**src/rtl/reg_writeback_unit.sv**
```systemverilog
// reg_writeback_unit
//   Producer side of the register-file write port. ALU and load results
//   are accepted through valid/ready, held in a small in-order FIFO, and
//   retired one per cycle when the write port is not stalled. Decode can
//   query whether a register has a write that has not yet retired.
//   Optional feature macro: WB_FWD_EN (forward youngest pending value).
module reg_writeback_unit #(
  parameter int DATA_W     = 16,
  parameter int ADDR_W     = 3,
  parameter int FIFO_DEPTH = 4
) (
  input  logic                          clk,
  input  logic                          rst,
  input  logic                          mem_valid,
  output logic                          mem_ready,
  input  logic [ADDR_W-1:0]             mem_addr,
  input  logic [DATA_W-1:0]             mem_data,
  input  logic                          alu_valid,
  output logic                          alu_ready,
  input  logic [ADDR_W-1:0]             alu_addr,
  input  logic [DATA_W-1:0]             alu_data,
  input  logic                          wb_stall,
  output logic                          rf_write,
  output logic [ADDR_W-1:0]             rf_write_addr,
  output logic [DATA_W-1:0]             rf_write_data,
  input  logic [ADDR_W-1:0]             rd_addr1,
  input  logic [ADDR_W-1:0]             rd_addr2,
  output logic                          rd_pending1,
  output logic                          rd_pending2,
  output logic [DATA_W-1:0]             fwd_data1,
  output logic [DATA_W-1:0]             fwd_data2,
  output logic [$clog2(FIFO_DEPTH):0]   fifo_count
);

  localparam int PTR_W = $clog2(FIFO_DEPTH);
  localparam int CNT_W = PTR_W + 1;
  localparam logic [CNT_W-1:0] FULL_CNT = CNT_W'(FIFO_DEPTH);

  // FIFO storage; no reset needed because occupancy is tracked by r_count
  logic [ADDR_W-1:0] r_fifo_addr [FIFO_DEPTH];
  logic [DATA_W-1:0] r_fifo_data [FIFO_DEPTH];

  logic [PTR_W-1:0]  r_wr_ptr;
  logic [PTR_W-1:0]  r_rd_ptr;
  logic [CNT_W-1:0]  r_count;
  logic              r_rf_write;
  logic [ADDR_W-1:0] r_rf_write_addr;
  logic [DATA_W-1:0] r_rf_write_data;

  logic              w_full;
  logic              w_empty;
  logic              w_mem_acc;
  logic              w_alu_acc;
  logic              w_push;
  logic              w_pop;
  logic [ADDR_W-1:0] w_push_addr;
  logic [DATA_W-1:0] w_push_data;

  assign w_full  = (r_count == FULL_CNT);
  assign w_empty = (r_count == '0);

  // Load path wins the single enqueue slot (it is the older instruction).
  // Ready never looks at wb_stall, so a full FIFO refuses even while draining.
  assign mem_ready = !rst && !w_full;
  assign alu_ready = !rst && !w_full && !mem_valid;

  assign w_mem_acc   = mem_valid && mem_ready;
  assign w_alu_acc   = alu_valid && alu_ready;
  assign w_push_addr = w_mem_acc ? mem_addr : alu_addr;
  assign w_push_data = w_mem_acc ? mem_data : alu_data;
  // Writes to r0 complete the handshake but are discarded
  assign w_push      = (w_mem_acc || w_alu_acc) && (w_push_addr != '0);
  assign w_pop       = !w_empty && !wb_stall;

  assign rf_write      = r_rf_write;
  assign rf_write_addr = r_rf_write_addr;
  assign rf_write_data = r_rf_write_data;
  assign fifo_count    = r_count;

  // Store accepted results at the tail slot
  always_ff @(posedge clk) begin
    if (w_push) begin
      r_fifo_addr[r_wr_ptr] <= w_push_addr;
      r_fifo_data[r_wr_ptr] <= w_push_data;
    end
  end

  // Pointers, occupancy and the register-file output stage
  always_ff @(posedge clk) begin
    if (rst) begin
      r_wr_ptr        <= '0;
      r_rd_ptr        <= '0;
      r_count         <= '0;
      r_rf_write      <= 1'b0;
      r_rf_write_addr <= '0;
      r_rf_write_data <= '0;
    end else begin
      if (w_push) r_wr_ptr <= r_wr_ptr + PTR_W'(1);
      if (w_pop)  r_rd_ptr <= r_rd_ptr + PTR_W'(1);
      if (w_push && !w_pop)      r_count <= r_count + CNT_W'(1);
      else if (!w_push && w_pop) r_count <= r_count - CNT_W'(1);
      r_rf_write <= w_pop;
      if (w_pop) begin
        r_rf_write_addr <= r_fifo_addr[r_rd_ptr];
        r_rf_write_data <= r_fifo_data[r_rd_ptr];
      end
    end
  end

  // One lookup per decode read port
  generate
    for (genvar gi = 0; gi < 2; gi++) begin : g_lookup
      logic [ADDR_W-1:0] w_addr;
      logic              w_hit;
      assign w_addr = (gi == 0) ? rd_addr1 : rd_addr2;

`ifdef WB_FWD_EN
      logic [DATA_W-1:0] w_val;
`endif

      // Scan output stage first, then FIFO oldest to youngest so the
      // youngest match is the value left standing
      always_comb begin
        w_hit = 1'b0;
`ifdef WB_FWD_EN
        w_val = '0;
`endif
        if (r_rf_write && (r_rf_write_addr == w_addr)) begin
          w_hit = 1'b1;
`ifdef WB_FWD_EN
          w_val = r_rf_write_data;
`endif
        end
        for (int k = 0; k < FIFO_DEPTH; k++) begin
          if ((CNT_W'(k) < r_count) &&
              (r_fifo_addr[r_rd_ptr + PTR_W'(k)] == w_addr)) begin
            w_hit = 1'b1;
`ifdef WB_FWD_EN
            w_val = r_fifo_data[r_rd_ptr + PTR_W'(k)];
`endif
          end
        end
        if (w_addr == '0) begin
          w_hit = 1'b0;
`ifdef WB_FWD_EN
          w_val = '0;
`endif
        end
      end

      if (gi == 0) begin : g_p1
        assign rd_pending1 = w_hit;
`ifdef WB_FWD_EN
        assign fwd_data1 = w_val;
`else
        assign fwd_data1 = '0;
`endif
      end else begin : g_p2
        assign rd_pending2 = w_hit;
`ifdef WB_FWD_EN
        assign fwd_data2 = w_val;
`else
        assign fwd_data2 = '0;
`endif
      end
    end
  endgenerate

endmodule

```
**config.mk**
```make
export PLATFORM = asap7
export DESIGN_NAME = reg_writeback_unit
export DESIGN_NICKNAME = d
export VERILOG_FILES = /design/src/rtl/reg_writeback_unit.sv
export SDC_FILE = /design/constraint.sdc
export NUM_CORES = 1
export LEC_CHECK = 0
export BUFFER_PORTS_ARGS = -buffer_cell BUFx2_ASAP7_75t_R
export CAP_MARGIN = 25
export CELL_PAD_IN_SITES_DETAIL_PLACEMENT = 0
export CELL_PAD_IN_SITES_GLOBAL_PLACEMENT = 1
export CORE_MARGIN = 0.5
export CORE_UTILIZATION = 48
export CORNER = WC
export CTS_CLUSTER_DIAMETER = 8
export DETAILED_ROUTE_END_ITERATION = 12
export PLACE_DENSITY = 0.84
export SLEW_MARGIN = 40
export SYNTH_ARGS = -nofsm -noshare
export SYNTH_HDL_FRONTEND = slang
export SYNTH_SLANG_ARGS = --single-unit
```
**constraint.sdc**
```tcl
# times in ps, capacitances in fF
create_clock -name clk -period 1260 [get_ports clk]
set_input_delay 63 -clock clk [delete_from_list [all_inputs] [get_ports clk]]
set_output_delay 63 -clock clk [all_outputs]
set_load 5 [all_outputs]
```
**asap7_excerpts/config.mk**
```make
# Some lines of asap7/config.mk
# A value set with ?= is a default, which the design's own settings replace.
export DONT_USE_CELLS          = *x1p*_ASAP7* *xp*_ASAP7*
export DONT_USE_CELLS          += SDF* ICG*
export PLACE_DENSITY ?= 0.60
export MIN_ROUTING_LAYER       ?= M2
export MIN_CLK_ROUTING_LAYER   ?= M4
export MAX_ROUTING_LAYER       ?= M7
```
**asap7_excerpts/tech.lef**
```lef
# Some lines of asap7/lef/asap7_tech_1x_201209.lef
LAYER M2
  TYPE ROUTING ;
  DIRECTION HORIZONTAL ;
  WIDTH 0.018 ;
  PITCH 0.045 0.036 ;
END M2
LAYER M3
  TYPE ROUTING ;
  DIRECTION VERTICAL ;
  PITCH 0.036 ;
  WIDTH 0.018 ;
END M3
LAYER M4
  TYPE ROUTING ;
  DIRECTION HORIZONTAL ;
  PITCH 0.048 ;
  WIDTH 0.024 ;
END M4
LAYER M5
  TYPE ROUTING ;
  DIRECTION VERTICAL ;
  PITCH 0.048 ;
  WIDTH 0.024 ;
END M5
LAYER M6
  TYPE ROUTING ;
  DIRECTION HORIZONTAL ;
  PITCH 0.064 ;
  WIDTH 0.032 ;
END M6
LAYER M7
  TYPE ROUTING ;
  DIRECTION VERTICAL ;
  PITCH 0.064 ;
  WIDTH 0.032 ;
  TYPE ROUTING ;
  DIRECTION VERTICAL ;
END M7
# Some lines of asap7/lef/asap7sc7p5t_28_R_1x_220121a.lef
SITE asap7sc7p5t
  CLASS CORE ;
  SIZE 0.054 BY 0.270 ;
END asap7sc7p5t
```
**asap7_excerpts/setRC.tcl**
```tcl
# Some lines of asap7/setRC.tcl
# Resistance in kohm and capacitance in fF, per um of wire. Final timing uses extracted values instead.
set_layer_rc -layer M2 -resistance 4.62311E-02 -capacitance 1.84542E-01
set_layer_rc -layer M3 -resistance 3.63251E-02 -capacitance 1.53955E-01
set_layer_rc -layer M4 -resistance 2.03083E-02 -capacitance 1.89434E-01
set_layer_rc -layer M5 -resistance 1.93005E-02 -capacitance 1.71593E-01
set_layer_rc -layer M6 -resistance 1.18619E-02 -capacitance 1.76146E-01
set_layer_rc -layer M7 -resistance 1.25311E-02 -capacitance 1.47030E-01
set_wire_rc -signal -resistance 3.23151E-02 -capacitance 1.73323E-01
set_wire_rc -clock -resistance 5.13971E-02 -capacitance 1.44549E-01
```
**asap7_excerpts/cells.lib**
```liberty
/* Excerpt of the cell library that the flow read, with its values unchanged. It holds, for a
   selection of cell families, the type with the most instances after synthesis of the first run.
   Some cells of the worst setup path after synthesis of the first run are included. Some of that
   path's arcs have their delay table, with only the index points near the path's slews and loads.
   Of an arc's conditions, only those that set its delay on the path are kept. The other tables are
   samples, cut to their first index points. Units and nominal conditions, the same in each file,
   are given once. Other cells, attributes and tables are omitted. */
/* asap7/lib/NLDM/asap7sc7p5t_AO_RVT_SS_nldm_211120.lib.gz */
library (asap7sc7p5t_AO_RVT_SS_nldm_211120) {
  delay_model : table_lookup;
  capacitive_load_unit (1,ff);
  leakage_power_unit : "1pW";
  time_unit : "1ps";
  voltage_unit : "1V";
  nom_temperature : 100;
  nom_voltage : 0.63;
  operating_conditions (PVT_0P63V_100C) {
    process : 1;
    temperature : 100;
    voltage : 0.63;
  }
  lu_table_template (delay_template_7x7_x1) {
    variable_1 : input_net_transition;
    variable_2 : total_output_net_capacitance;
  }
  cell (AO32x1_ASAP7_75t_R) {
    area : 0.11664;
    pin (Y) {
      direction : output;
      function : "(A1 * A2 * A3) + (B1 * B2)";
      timing () {
        related_pin : "A2";
        timing_sense : positive_unate;
        timing_type : combinational;
        when : "(A1 * A3 * B1 * !B2)";
        cell_fall (delay_template_7x7_x1) {
          index_1 ("10, 20, 40");
          index_2 ("0.72, 1.44");
          values ( \
            "43.2386, 48.4851", \
            "45.7238, 50.9727", \
            "50.6026, 55.8392" \
          );
        }
      }
    }
    pin (A1) {
      direction : input;
      capacitance : 0.466978;
    }
    pin (A2) {
      direction : input;
      capacitance : 0.382854;
    }
    pin (A3) {
      direction : input;
      capacitance : 0.431154;
    }
    pin (B1) {
      direction : input;
      capacitance : 0.415392;
    }
    pin (B2) {
      direction : input;
      capacitance : 0.373094;
    }
  }
}
/* asap7/lib/NLDM/asap7sc7p5t_INVBUF_RVT_SS_nldm_220122.lib.gz */
library (asap7sc7p5t_INVBUF_RVT_SS_nldm_211120) {
  lu_table_template (delay_template_7x7_x1) {
    variable_1 : input_net_transition;
    variable_2 : total_output_net_capacitance;
  }
  cell (BUFx2_ASAP7_75t_R) {
    area : 0.0729;
    leakage_power () {
      value : 1885.9;
    }
    pin (Y) {
      direction : output;
      function : "A";
    }
    pin (A) {
      direction : input;
      capacitance : 0.5065;
    }
  }
  cell (BUFx3_ASAP7_75t_R) {
    area : 0.08748;
    pin (Y) {
      direction : output;
      function : "A";
      timing () {
        related_pin : "A";
        timing_sense : positive_unate;
        timing_type : combinational;
        cell_rise (delay_template_7x7_x1) {
          index_1 ("20, 40, 80");
          index_2 ("2.88, 5.76, 11.52, 23.04");
          values ( \
            "30.8771, 37.5719, 50.2205, 75.0318", \
            "37.6256, 44.2903, 56.9299, 81.7746", \
            "47.4832, 54.324, 67.0602, 91.8163" \
          );
        }
      }
    }
    pin (A) {
      direction : input;
      capacitance : 0.587707;
    }
  }
}
/* asap7/lib/NLDM/asap7sc7p5t_OA_RVT_SS_nldm_211120.lib.gz */
library (asap7sc7p5t_OA_RVT_SS_nldm_211120) {
  lu_table_template (delay_template_7x7_x1) {
    variable_1 : input_net_transition;
    variable_2 : total_output_net_capacitance;
  }
  cell (OA211x2_ASAP7_75t_R) {
    area : 0.11664;
    pin (Y) {
      direction : output;
      function : "(A1 * B * C) + (A2 * B * C)";
      timing () {
        related_pin : "C";
        timing_sense : positive_unate;
        timing_type : combinational;
        when : "(A1 * A2 * B)";
        cell_fall (delay_template_7x7_x1) {
          index_1 ("10, 20, 40");
          index_2 ("1.44, 2.88");
          values ( \
            "56.8892, 63.1709", \
            "60.2558, 66.5479", \
            "67.6786, 73.9354" \
          );
        }
      }
    }
    pin (A1) {
      direction : input;
      capacitance : 0.452518;
    }
    pin (A2) {
      direction : input;
      capacitance : 0.481403;
    }
    pin (B) {
      direction : input;
      capacitance : 0.364942;
    }
    pin (C) {
      direction : input;
      capacitance : 0.375156;
    }
  }
  cell (OA21x2_ASAP7_75t_R) {
    area : 0.10206;
    leakage_power () {
      value : 2495.68;
    }
    pin (Y) {
      direction : output;
      function : "(A1 * B) + (A2 * B)";
    }
    pin (A1) {
      direction : input;
      capacitance : 0.513005;
    }
    pin (A2) {
      direction : input;
      capacitance : 0.542924;
    }
    pin (B) {
      direction : input;
      capacitance : 0.531608;
    }
  }
}
/* asap7/lib/NLDM/asap7sc7p5t_SEQ_RVT_SS_nldm_220123.lib */
library (asap7sc7p5t_SEQ_RVT_SS_nldm_220123) {
  lu_table_template (delay_template_7x7) {
    variable_1 : input_net_transition;
    variable_2 : total_output_net_capacitance;
  }
  power_lut_template (passive_power_template_7x1) {
    variable_1 : input_transition_time;
  }
  cell (DFFHQNx1_ASAP7_75t_R) {
    area : 0.2916;
    leakage_power () {
      value : 3148.24;
    }
    pin (QN) {
      direction : output;
      function : "IQN";
      timing () {
        related_pin : "CLK";
        timing_sense : non_unate;
        timing_type : rising_edge;
        cell_rise (delay_template_7x7) {
          index_1 ("5, 10");
          index_2 ("1.44, 2.88");
          values ( \
            "76.5347, 89.0468", \
            "78.3365, 90.8545" \
          );
        }
      }
    }
    pin (CLK) {
      direction : input;
      capacitance : 0.446638;
      internal_power () {
        when : "(!D * !QN)";
        fall_power (passive_power_template_7x1) {
          index_1 ("5, 10");
          values ( \
            "0.451302, 0.449199" \
          );
        }
      }
    }
    pin (D) {
      direction : input;
      capacitance : 0.524726;
    }
    ff (IQN,IQNN) {
      clocked_on : "CLK";
      next_state : "!D";
    }
  }
}
/* asap7/lib/NLDM/asap7sc7p5t_SIMPLE_RVT_SS_nldm_211120.lib.gz */
library (asap7sc7p5t_SIMPLE_RVT_SS_nldm_211120) {
  lu_table_template (delay_template_7x7_x1) {
    variable_1 : input_net_transition;
    variable_2 : total_output_net_capacitance;
  }
  cell (NAND2x1_ASAP7_75t_R) {
    area : 0.08748;
    leakage_power () {
      value : 1019.9;
    }
    pin (Y) {
      direction : output;
      function : "(!A) + (!B)";
      timing () {
        related_pin : "A";
        timing_sense : negative_unate;
        timing_type : combinational;
        cell_fall (delay_template_7x7_x1) {
          index_1 ("40, 80");
          index_2 ("0.72, 1.44");
          values ( \
            "18.3263, 22.4295", \
            "23.3257, 28.7459" \
          );
        }
      }
    }
    pin (A) {
      direction : input;
      capacitance : 0.924899;
    }
    pin (B) {
      direction : input;
      capacitance : 0.924444;
    }
  }
  cell (OR3x1_ASAP7_75t_R) {
    area : 0.08748;
    pin (Y) {
      direction : output;
      function : "(A) + (B) + (C)";
      timing () {
        related_pin : "C";
        timing_sense : positive_unate;
        timing_type : combinational;
        cell_fall (delay_template_7x7_x1) {
          index_1 ("10, 20, 40");
          index_2 ("0.72, 1.44");
          values ( \
            "44.2832, 49.8127", \
            "46.2898, 51.8108", \
            "49.9615, 55.4759" \
          );
        }
      }
    }
    pin (A) {
      direction : input;
      capacitance : 0.549179;
    }
    pin (B) {
      direction : input;
      capacitance : 0.510903;
    }
    pin (C) {
      direction : input;
      capacitance : 0.511424;
    }
  }
}
```
# Use of the excerpt's cells after synthesis of the first run
[synth_cells_by_type]
columns = ["cell_type", "n", "area_um2"]
rows = [
  ["NAND2x1", 130, 11.372],
  ["DFFHQNx1", 105, 30.618],
  ["BUFx2", 86, 6.269],
  ["OA21x2", 84, 8.573],
  ["OA211x2", 74, 8.631],
  ["OR3x1", 34, 2.974],
  ["BUFx3", 6, 0.525],
  ["AO32x1", 1, 0.117],
  ["other types (23)", 206, 18.750],
  ["total", 726, 87.830],
]

# Cell delays on the worst setup path before layout of the first run
# Ideal clock, no wire load.
[synth_path_start]
path_kind = "register to output"
launch_clock_arrival_ps = 0.0
[synth_arcs]
columns = ["cell_type", "pins", "edge_in_out", "input_transition_ps", "load_fF", "cell_delay_ps"]
rows = [
  ["DFFHQNx1", "CLK -> QN", "rise -> rise", 0.0, 2.53, 84.2],
  ["BUFx3", "A -> Y", "rise -> rise", 54.0, 8.32, 53.4],
  ["NAND2x1", "A -> Y", "rise -> fall", 46.0, 0.36, 16.9],
  ["OA211x2", "B -> Y", "fall -> fall", 20.1, 1.87, 59.5],
  ["OR3x1", "C -> Y", "fall -> fall", 26.8, 0.37, 44.8],
  ["OA211x2", "C -> Y", "fall -> fall", 15.4, 0.38, 54.1],
  ["AO32x1", "A2 -> Y", "fall -> fall", 19.1, 0.51, 43.9],
  ["OA33x2", "B1 -> Y", "fall -> fall", 17.4, 5.00, 75.9],
]
[synth_capture]
arrival_ps = 432.7
t_required_ps = 1197.0
setup_slack_ps = 764.3

==> impl_summary.md, run 1 <==
Final layout
In the layout the commonest cells are 130 x NAND2x1, 104 x DFFHQNx1, 84 x OA21x2, 84 x BUFx2, 74 x OA211x2. Leaving out fill and tap cells, the most frequent cell in the layout is NAND2x1. At the end of the flow, the number of nets in the layout was 815. After routing the design area is 93.4 um2. Counting the fill cells in the layout gives 943. The fraction of layout cells with a size suffix above 1 is 41.1%. The repair_antennas step left the layout with diodes totalling 0.

After the flow finishes, the layout carries non-filler instances totaling 869. Relative to the synthesized area, the layout overhead comes to 6.32%.

STA
The number of setup violations in the final report is 0. The actual transition at the worst max-transition pin is 171 ps. In this run the tightest slew margin relative to its limit is 46.6%. The final max-slew violation count is 0. For this run, the top clock speed supported by timing is 1.25 GHz. The final critical delay including setup and external delays is 802 ps. The final critical path takes up 63.6% of the cycle. In the final timing run, aggregate negative setup slack is 0 ps. Setup repair after global routing left no endpoint under its margin. The final-layout worst hold slack is 23.3 ps. The worst clock skew is 7.71 ps. The count of final hold-check violations is 0.

Clocking
Post-CTS repair changed the size of 0 cells. At the later pin of the worst-skew pair, clock insertion delay measures 99 ps. The count of clock tree sinks is 105.

The TritonCTS clock tree is built. The hold buffer count at CTS is 2. Once the clock tree was built, the setup fixing pass inserted 0 buffers.

The total CTS buffers is 9. Clock-pin slew was measured on the worst setup and hold paths at 48 ps. The longest clock path from root to sink contains 2 buffers. The tree is rooted in a BUFx4.

The number of H-tree levels is 3.

Worst hold path
The class of the tightest hold or removal check is in2reg. The startpoint of the worst hold path is wb_stall.

Worst setup path
The setup check on the worst reg-to-reg path leaves a slack of 612 ps. Traced cell by cell, the critical path runs through BUFx12 -> BUFx3 -> BUFx6f -> NAND2x1 -> OA21x2 -> AO21x1 -> XNOR2x2 -> AO32x1 -> OA33x2 -> BUFx2. By startpoint and endpoint, the worst setup path is classified as reg2out.

The capturing instance or port of the critical path is rd_pending2. The critical path contains buffers and inverters numbering 4 combined. The worst reg-to-reg path cell count is 7. In this design, the stage delay of the slowest critical-path cell is 149 ps.

For this design, the slowest cell found on the critical path is DFFHQNx3. STA classifies the critical path endpoint as an output port. The startpoint identified for the worst register-to-register timing path is fifo_count[0].

The cell depth of the worst setup path is 10. The data arrival time of the critical path is 739 ps. The capturing point of the worst reg2reg path is r_fifo_data[2][15]. The launch point of the worst path is r_rd_ptr[1]. STA puts the critical path data required time at 1197 ps. The largest delay contributor family on the critical path is buffers and inverters. The critical path launch point type is a register.

The top fanout value on the critical path is 20.

Floorplanning
Once the floorplan was initialized, standard cells occupied 49.4% of the core. The die covers 211 um2. The die span in x is 14.5 um. The overall die height is 14.5 um. The placement row count is 49.

The standard cell core area is 178 um2. The number of top-level pins is 108.

Global routing
The via count of the first global-routing pass is 5620. The first-pass GRT wire length is 2.61 mm. The total overflow left after global routing is 0. Global routing consumed, over all layers together, 9.53% of the routing resources.

Entering global routing, the biggest net connects 33 pins.

Synthesis
Sorting the synthesized cells by area gives the leading types as DFFHQNx1 35%, NAND2x1 13%, OA211x2 9.8%, OA21x2 9.8%, BUFx2 7.1%. The mean post-synth cell area is 0.121 um2. The proportion of netlist area held by the largest area contributor is 34.9%. The sequential area share after synthesis is 34.9%. In this run the cell area of the synthesized design comes to 87.8 um2. Counting distinct cell types in the post-synthesis netlist gives 31. The most used flip-flop cell after synthesis is DFFHQNx1. Counting flops and latches in the post-synthesis netlist gives 105. For this run, the number of Yosys warnings is 1. Of all cell types, the one taking the most synthesized area is DFFHQNx1. Synthesis handed over a netlist of 726 instances. Of all flip-flops after synthesis, the portion carrying an async set or reset was 0%.

Power
Summed over all cells, the static leakage comes to 1090 nW. In this run the power density over the cells is 2940 nW/um2. IR analysis of the VDD net gives a maximum drop of 0.000778 V.

Placed design
Buffers placed on the I/O ports in this run total 75. At the end of routability-driven placement, the weighted congestion stood at 0.594. After detailed placement, the total cell area comes to 91.1 um2.

The sum of net half-perimeters after detailed placement is 1.17 mm. The total instance count after detailed placement is 848.

Job
Max-cap violations in this run came to 0.

Routing
The routed length per placed instance is 1.86 um. The first routing iteration left 156 violations. For this run, the detailed router's first-pass iteration total came to 4. The ratio of routed vias to standard cells is 7.03.

The residual DRC count is 0. The final wirelength is 1.62 mm. The overall via count from detail_route is 6112. In this run the remaining antenna-violating nets after routing total 0.

Run status
The flow ran to the end, and the final reports show no timing, DRC or antenna violations.
[layer usage]
metal  wire length [um]  vias to the layer above  global-route usage, %
M1                    -                     2423                      -
M2                  683                     3276                   23.6
M3                  744                      352                   17.7
M4                  137                       61                   2.05
M5                   53                        0                   3.30
M6                    0                        0                      0
M7                    0                        -                      0
[worst min path at each step]
stage / endpoint / slack, ps / cells after the start
floorplan: fifo_count[1] / 54 / 1
global placement: fifo_count[1] / 91 / 2
detailed placement: fifo_count[1] / 92 / 2
CTS: rf_write / 2 / 3
global route: rf_write / 17 / 3
finish: rf_write / 23 / 3
[synth_stat cells (all sizes together) (2+ instances only)]
library cell  instances
DFFHQN              105
AND2                  6
AOI21                 3
NOR3                  4
OA211                74
NAND2               130
XOR2                  6
AND4                  6
OR3                  34
AND3                 24
AO21                 24
OA21                 84
OA33                  2
AOI22                 3
XNOR2                16
NOR2                  2
INV                  75
OR2                   7
BUF                 102
OAI21                13
[per-stage QoR]
step	total power, mW	utilization (%)	setup WS (ps)
floorplan	0.227	-	764
global placement	0.234	50.3	520
detailed placement	0.236	51.2	512
CTS	0.275	52.4	461
global route	0.284	52.5	435
finish	0.275	52.5	458
[where the power goes]
part	switching [mW]	internal [mW]	leakage, nW
clock network	0.0263	0.0156	27.8
registers	0.0162	0.112	327
logic	0.0459	0.0581	736
total	0.0883	0.185	1090
[cell type report]
| type | count | area [um2] | share of cell area, % |
|---|---|---|---|
| Multi-Input combinational cell | 443 | 45.3 | 48.5 |
| Sequential cell | 105 | 30.6 | 32.8 |
| Timing Repair Buffer | 100 | 7.99 | 8.56 |
| Inverter | 75 | 3.35 | 3.59 |
| Tap cell | 98 | 2.86 | 3.06 |
| Tie cell | 32 | 1.40 | 1.50 |
| Clock buffer | 11 | 1.24 | 1.33 |
| Clock inverter | 5 | 0.642 | 0.687 |
[cells by family (layout without fill, tap and decap cells)]
logic type	after synthesis	count (layout)	synth area share, %
flops	105	105	34.9
simple gates	214	214	21.8
other cells	1	32	0.0498
buf+inv	177	191	13.6
compound gates	207	207	25.7
xor+xnor	22	22	4.02
[flip-flops by register name, indices dropped and copies added, names as in the netlist, named ones only]
name	count
fifo_count	3
r_fifo_addr	12
r_fifo_data	64
r_rd_ptr	2
r_wr_ptr	2
rf_write	1
rf_write_addr	3
rf_write_data	16
[worst reg2reg max path: cells and delay by family, from the launching register on]
family          cells  stage delay (ps)
buf+inv             2              128
compound gates      3              231
flops               1              127
simple gates        2              142
No activity file was read; power rests on OpenSTA's default activity.
==> run 2, diff against run 1 <==
--- a/config.mk
+++ b/config.mk
@@ -10,11 +10,11 @@
 export CELL_PAD_IN_SITES_DETAIL_PLACEMENT = 0
 export CELL_PAD_IN_SITES_GLOBAL_PLACEMENT = 1
 export CORE_MARGIN = 0.5
-export CORE_UTILIZATION = 48
+export CORE_UTILIZATION = 45
 export CORNER = WC
 export CTS_CLUSTER_DIAMETER = 8
 export DETAILED_ROUTE_END_ITERATION = 12
-export PLACE_DENSITY = 0.84
+export PLACE_DENSITY = 0.79
 export SLEW_MARGIN = 40
 export SYNTH_ARGS = -nofsm -noshare
 export SYNTH_HDL_FRONTEND = slang
==> constraint.sdc (replaced) <==
# times in ps, capacitances in fF
create_clock -name clk -period 810 [get_ports clk]
set_input_delay 40.5 -clock clk [delete_from_list [all_inputs] [get_ports clk]]
set_output_delay 40.5 -clock clk [all_outputs]
set_load 5 [all_outputs]
==> impl_summary.md, run 2 (synthesis results as in run 1) <==
Worst setup path
In this run the worst path has a maximum fanout of 20. The worst setup path is launched from a register. The critical path contains buffers and inverters numbering 3 combined. The data arrival time of the critical path is 662 ps. The launch point of the worst reg-to-reg path is fifo_count[0].

STA classifies the critical path endpoint as an output port. In this run the register-to-register setup slack is 284 ps. The worst register-to-register path ends at r_fifo_data[2][10].

The biggest cell delay along the critical path is 129 ps. The largest delay contributor family on the critical path is compound AO/OA/AOI/OAI gates. The launch point of the worst path is r_rd_ptr[1]. The path type of the worst setup path is reg2out. The capturing instance or port of the critical path is rd_pending2. The cell with the largest stage delay on the worst path is DFFHQNx3.

The signal on the critical path passes through BUFx10 -> BUFx6f -> NAND2x1 -> OA211x2 -> OR3x1 -> OA211x2 -> AO32x1 -> OA33x2 -> BUFx2. Counting stages on the worst path, the most repeated cell is OA211x2. STA puts the critical path data required time at 770 ps. The critical path crosses 9 cells after its start point. The worst reg-to-reg path cell count is 9.

Run status
The flow ran to the end, and the final reports show no timing, DRC or antenna violations.

STA
The final max-slew violation count is 0. Headroom to the max-slew limit came out at 45.5%. The number of setup violations in the final report is 0.

The worst clock skew is 7.88 ps. The count of final hold-check violations is 0. The final critical path takes up 86.7% of the cycle.

Adding up every negative setup slack in the final design gives 0 ps. The actual transition at the worst max-transition pin is 174 ps. Setup repair after global routing left no endpoint under its margin. The final critical delay including setup and external delays is 702 ps. The fmax is 1.42 GHz.

Final layout
The most common library cell in the layout ignoring fill and taps is NAND2x1. In the layout the commonest cells are 130 x NAND2x1, 104 x DFFHQNx1, 86 x BUFx2. The final design instance area without fill is 93.9 um2.

Compared with the post-synthesis result, the final layout area differs by 6.92%. The filler cells instantiated in the layout total 980. The repair_antennas step left the layout with diodes totalling 0. The register with the most flip-flops in the layout has 64 of them. The net count of the finished layout is 814. The register with the most flip-flops is r_fifo_data. Cells with a size suffix above 1 make up 41.0% of the layout.

Floorplanning
From bottom edge to top edge, the die measures 15.0 um. The standard cell core area is 191 um2. The initial utilization of the core area, before any placement, comes to 46.0%.

The number of top-level pins is 108. The die area is 224 um2. After floorplanning, the core was divided into 51 placement rows. The die span in x is 15.0 um.

Clocking
The TritonCTS clock tree is built. The number of gates resized after CTS was 0. In this run the post-CTS setup repair buffer count came out at 0. The number of clock buffers added by TritonCTS is 9. The clock insertion delay at the later pin of the skew report is 98 ps. The hold buffer count at CTS is 2. The clock-pin slew on the worst setup and hold paths is 44 ps. The buffer depth of the longest clock path is 2. For this design, the sink count on the clock tree is 105. The clock root buffer is BUFx4. The number of H-tree levels is 3.

Routing
The residual DRC count is 0. The routed length per placed instance is 1.86 um. The pre-antenna-repair detailed-routing pass consisted of 3 iterations.

In the routed layout, each cell is associated on average with a via count of 6.93. The final wirelength is 1.62 mm. The DRC violation total after the first TritonRoute iteration is 128. In this run the remaining antenna-violating nets after routing total 0. The overall via count from detail_route is 6041.

Worst hold path
The worst hold path belongs to the class in2reg.

Global routing
The via count of the first global-routing pass is 5472. For this run the aggregate overflow at the end of global routing stands at 0. The maximum number of pins on one net before global-route repair is 37.

The first-pass GRT wire length is 2.58 mm. In the global route stage, overall resource usage came out at 8.81%.

Placed design
After detailed placement, the total cell area comes to 91.3 um2. The weighted congestion reported at the end of routability-driven placement is 0.553. The sum of net half-perimeters after detailed placement is 1.17 mm.

Port buffering added 75 buffers.

Power
Power spread over the standard cell area amounts to 4720 nW/um2. Summing internal, switching and leakage power gives 0.443 mW. The leakage power summed over all cells is 1110 nW. The worst IR drop on VDD is 0.00148 V.

Job
Across the run, the number of max-cap violations was 0.
-- run 2: cell types whose count changed in the layout (fill, tap and decap cells not counted) --
cell and delta:
BUFx3 -3, BUFx24 +2, BUFx5 +1, INVx5 -1, CKINVDCx5p33 -1, BUFx10 +1, BUFx12 -2, BUFx2 +2
BUFx6f +3, INVx3 -3
-- run 2: layout make-up --
cell class,instances,area [um2],area share [%]
tie cells,32,1.40,1.49
multi-input cells,443,45.3,48.2
flip-flops and latches,105,30.6,32.6
clock buffers,16,2.33,2.48
inverters,75,3.35,3.57
repair buffers,99,7.95,8.46
well taps,102,2.97,3.17
-- run 2: power breakdown --
part           total (mW)  switching [mW]  internal, mW  leakage (nW)
sequential          0.199          0.0252         0.174           327
clock              0.0818          0.0381        0.0436          43.6
combinational       0.162          0.0712        0.0903           737
total               0.443           0.135         0.308          1110
-- run 2: per-layer routing --
layer | up-vias | wire length, um | share of wire [%] | track usage [%]
M6 | 0 | 0 | 0 | 0
M3 | 297 | 738 | 45 | 16.3
M4 | 54 | 122 | 7.5 | 1.99
M1 | 2421 | - | - | -
M2 | 3269 | 714 | 44 | 22.1
M7 | - | 0 | 0 | 0
M5 | 0 | 47 | 2.9 | 2.76
-- run 2: worst register-to-register path: cells and delay by family (launching register included) --
kind            cells  stage delay (ps)
buf+inv             4              149
compound gates      3              145
flops               1              126
simple gates        2               89
-- run 2: metrics by stage --
step	hold WS (ps)	std cells	util, %	setup WS [ps]
after CTS	5.94	870	49.1	109
after floorplan	31.8	757	-	337
final	10.7	872	49.1	108
after global routing	3.99	872	49.1	89.0
after global placement	71.8	842	47.1	214
after detailed placement	72.9	852	47.8	223
-- run 2: worst min path at each step --
stage | cells past startpoint | from | slack [ps] | endpoint
6_report | 4 | rst | 11 | fifo_count[1]
5_1_grt | 3 | alu_data[1] | 4 | r_fifo_data[1][1]
4_1_cts | 4 | rst | 6 | fifo_count[1]
3_5_place_dp | 2 | rst | 73 | fifo_count[1]
3_3_place_gp | 2 | rst | 72 | fifo_count[1]
2_1_floorplan | 1 | rst | 32 | fifo_count[1]
==> run 3, diff against run 2 <==
--- a/config.mk
+++ b/config.mk
@@ -5,11 +5,11 @@
 export SDC_FILE = /design/constraint.sdc
 export NUM_CORES = 1
 export LEC_CHECK = 0
+export ABC_AREA = 1
 export BUFFER_PORTS_ARGS = -buffer_cell BUFx2_ASAP7_75t_R
 export CAP_MARGIN = 25
 export CELL_PAD_IN_SITES_DETAIL_PLACEMENT = 0
 export CELL_PAD_IN_SITES_GLOBAL_PLACEMENT = 1
-export CORE_MARGIN = 0.5
 export CORE_UTILIZATION = 45
 export CORNER = WC
 export CTS_CLUSTER_DIAMETER = 8
==> impl_summary.md, run 3 <==
Placed design
Timing analysis after detailed placement gives a worst setup slack of 161 ps. The count of buffers from port buffering is 75. The sum of net half-perimeters after detailed placement is 1.45 mm. The total instance count after detailed placement is 931. At the end of routability-driven placement, the weighted congestion stood at 0.549.

Clocking
Counting the buffers created by CTS gives 9. The number of H-tree levels is 3. The post-cts resize count is 0. CTS placed an instance of BUFx4 at the clock tree root. TritonCTS built the clock tree. The clock insertion delay at the later pin of the skew report is 98 ps.

After clock tree synthesis, the clock-pin slew on the worst setup and hold paths is 44 ps. CTS saw 105 sinks. The buffer depth of the longest clock path is 2.

Power
The total power of the final layout is 0.564 mW. In this run the static leakage power is 1190 nW. In this run the power density over the cells is 5470 nW/um2. Across the VDD grid, the largest voltage drop is 0.00158 V.

Global routing
The M4 usage in global routing is 2.41%. Entering global routing, the biggest net connects 42 pins. The M2 routing resource usage after global routing is 22.1%. After global routing, the most crowded layer is M2. Summed over all layers, the global routing overflow is 0. The global-route usage over all layers is 9.01%.

The via count of the first global-routing pass is 6088. The first-pass GRT wire length is 3.06 mm. The global-route M3 utilization is 17.0%.

Synthesis
The most common cell in the synthesized netlist is AO21x1. The synthesized-area fraction occupied by ao, oa, aoi and oai cells is 32.7%. After synthesis, the most frequently instantiated cells are 117 x AO21x1, 105 x DFFHQNx1, 100 x INVx1, 75 x NAND2x1, 73 x OAI21x1. The unique cell type count in the Yosys netlist is 29. The number of standard cells after synthesis is 766.

DFFHQNx1 takes more of the synthesized area than any other cell. The warning count from the yosys run is 1. After synthesis, the largest family of logic cells by area is compound AO/OA/AOI/OAI gates. The synthesized netlist devotes 3.89% of its cell area to XOR and XNOR gates.

The total standard cell area after synthesis is 90.6 um2. The synthesized design contains 105 register bits. The simple-gate portion of the synthesized area is 17.9%. A synthesized cell averages 0.118 um2. The async set or reset register ratio after synthesis is 0%. Sequential cells were found to cover 33.8% of the synthesized design area. The dominant synthesized flop cell is DFFHQNx1. The adder-cell area share of the yosys netlist is 0%. Ranked by total cell area, the synthesized netlist is headed by DFFHQNx1 34%, AO21x1 11%, OAI21x1 9.4%, NAND2x1 7.2%, OA21x2 6.8%. The proportion of netlist area held by the largest area contributor is 33.8%.

Final layout
Relative to the synthesized area, the layout overhead comes to 13.8%. 0 antenna diodes ended up in the layout. The fraction of layout cells with a size suffix above 1 is 32.5%. The register with the most flip-flops in the layout has 64 of them.

The most common library cell in the layout ignoring fill and taps is BUFx2. The layout has 1088 filler cells. After the last flow step, the layout net total stands at 921. Cells fill 51.9% of the core in the end.

The top cell types in the final layout, fill and taps aside, are 120 x BUFx2, 117 x AO21x1, 103 x DFFHQNx1. The register with the most flip-flops is r_fifo_data. Excluding fillers, the count of instances in the completed layout stands at 981.

STA
The worst clock skew is 6.93 ps. Setup repair after global routing left no endpoint under its margin. The worst-case headroom to the max-slew limit is 50.7%. Setup slack on the critical path of the routed design comes to 103 ps. The number of setup violations in the final report is 0.

The ratio of final minimum period to clock period is 87.2%. For this run, the top clock speed supported by timing is 1.42 GHz. The count of final hold-check violations is 0. The final max-slew violation count came to 0.

The setup TNS is 0 ps. The clock period could shrink to 707 ps. The actual transition at the worst max-transition pin is 158 ps.

Floorplanning
The die covers 262 um2. The standard cell core area is 199 um2. The number of top-level pins is 108. Row generation in the floorplan step produced 52 rows.

The starting density of the core is 45.6%. In this run the vertical extent of the chip is 16.2 um. The die span in x is 16.2 um.

Routing
The routed length per placed instance is 1.96 um. The pre-antenna-repair detailed-routing pass consisted of 4 iterations. After detailed routing, the total wire length is 1.92 mm. Using the TritonRoute via totals, the vias-per-cell ratio works out to 6.70. The DRC violation total after the first TritonRoute iteration is 100. In the routed design, unresolved DRC markers number 0.

Once detail routing completed, the nets flagged for antenna violations numbered 0. Summing over every cut layer, the via total after detailed routing is 6575.

Worst setup path
The required time of the critical path is 770 ps. The launch point of the worst path is r_rd_ptr[0]. The number of buffers and inverters on the critical path is 2. The cell with the largest stage delay on the worst path is DFFHQNx2. At the worst endpoint, the arrival time is 666 ps. The critical path launch point type is a register.

The kind of end point of the critical path is an output port. Counting stages on the worst path, the most repeated cell is NOR2x1. The startpoint identified for the worst register-to-register timing path is fifo_count[2]. The critical path goes through BUFx5 -> AND2x2 -> AO21x1 -> NOR2x1 -> NOR2x1 -> XOR2x2 -> NAND2x1 -> NOR2x1 -> NOR2x1 -> AOI21x1 -> BUFx2. For this run, the slowest stage of the critical path takes 147 ps.

The top fanout value on the critical path is 41. The largest delay contributor family on the critical path is simple AND/OR/NAND/NOR gates. The worst setup path is of the reg2out kind.

Worst hold path
The startpoint identified for the worst hold timing path is mem_data[8]. The min-delay analysis places its worst path in the category in2reg.

Run status
The run finished with clean final reports.

Job
The max-cap violation count is 0.
-- run 3: changes by cell type in the layout (fill, tap and decap cells not counted), moves of 14 or more --
cell,change
AOI21x1,+14
BUFx2,+34
AO221x1,+15
NOR2x1,+32
OAI21x1,+60
OR3x1,-31
INVx1,+27
AND2x2,+27
NAND2x1,-55
AO21x1,+93
OA21x2,-24
OA211x2,-74
AND3x1,-14
-- run 3: where the power goes --
group	switching (mW)	leakage [nW]	internal [mW]
Sequential	0.0300	321	0.193
Clock	0.0416	48.0	0.0456
Combinational	0.128	819	0.125
-- run 3: metrics by stage --
step	instance area [um2]	hold WS [ps]
floorplan	92.0	64.0
global placement	95.5	78.6
detailed placement	97.8	78.0
CTS	102	0.145
global route	103	0.221
finish	103	4.28
-- run 3: layout make-up --
type	count	area, um2	share of cell area (%)
inverter	103	4.61	4.47
tie	32	1.40	1.36
clock buffer	14	2.27	2.21
clock inverter	2	0.394	0.382
timing repair buffer	139	11.4	11.1
multi-input combinational	482	49.3	47.8
sequential	105	30.6	29.7
tap	104	3.03	2.94
-- run 3: timing repair --
item | in CTS | in global routing
hold endpoints to repair | 34 | 8
endpoints found under the setup margin | 0 | 0
hold buffers | 26 | 6
setup buffers | 0 | 0
-- run 3: cells by family (layout without fill, tap and decap cells) --
| logic type | after synthesis | after routing |
|---|---|---|
| AO/OA/AOI/OAI | 286 | 286 |
| buffers and inverters | 178 | 258 |
| AND/OR/NAND/NOR | 174 | 174 |
| flip-flops | 105 | 105 |
| XOR/XNOR | 22 | 22 |
| other | 1 | 32 |
-- run 3: path summary, 6_finish.rpt --
path / endpoint / slack (ps) / depth (start not counted)
max: rd_pending2 / 103 / 11
min: r_fifo_data[1][8] / 4 / 4
max reg2reg: r_fifo_addr[1][0] / 159 / 12
min reg2reg: r_fifo_data[2][9] / 78 / 1
-- run 3: per-layer routing --
layer  routed length, um  part of all wire [%]
M7                     0                     0
M6                     0                     0
M5                    58                   3.0
M4                   184                   9.6
M3                   873                    45
M2                   804                    42
-- run 3: worst register-to-register path, stage by stage, from the launching register on --
cell and delay [ps]:
DFFHQNx1 137, INVx5 34, AOI21x1 48, NAND2x2 40, OAI21x1 48, NAND2x1 25
OAI21x1 60, NOR2x2 51, NAND2x2 59, BUFx6f 54, BUFx6f 39, NAND2x1 22
OAI21x1 14
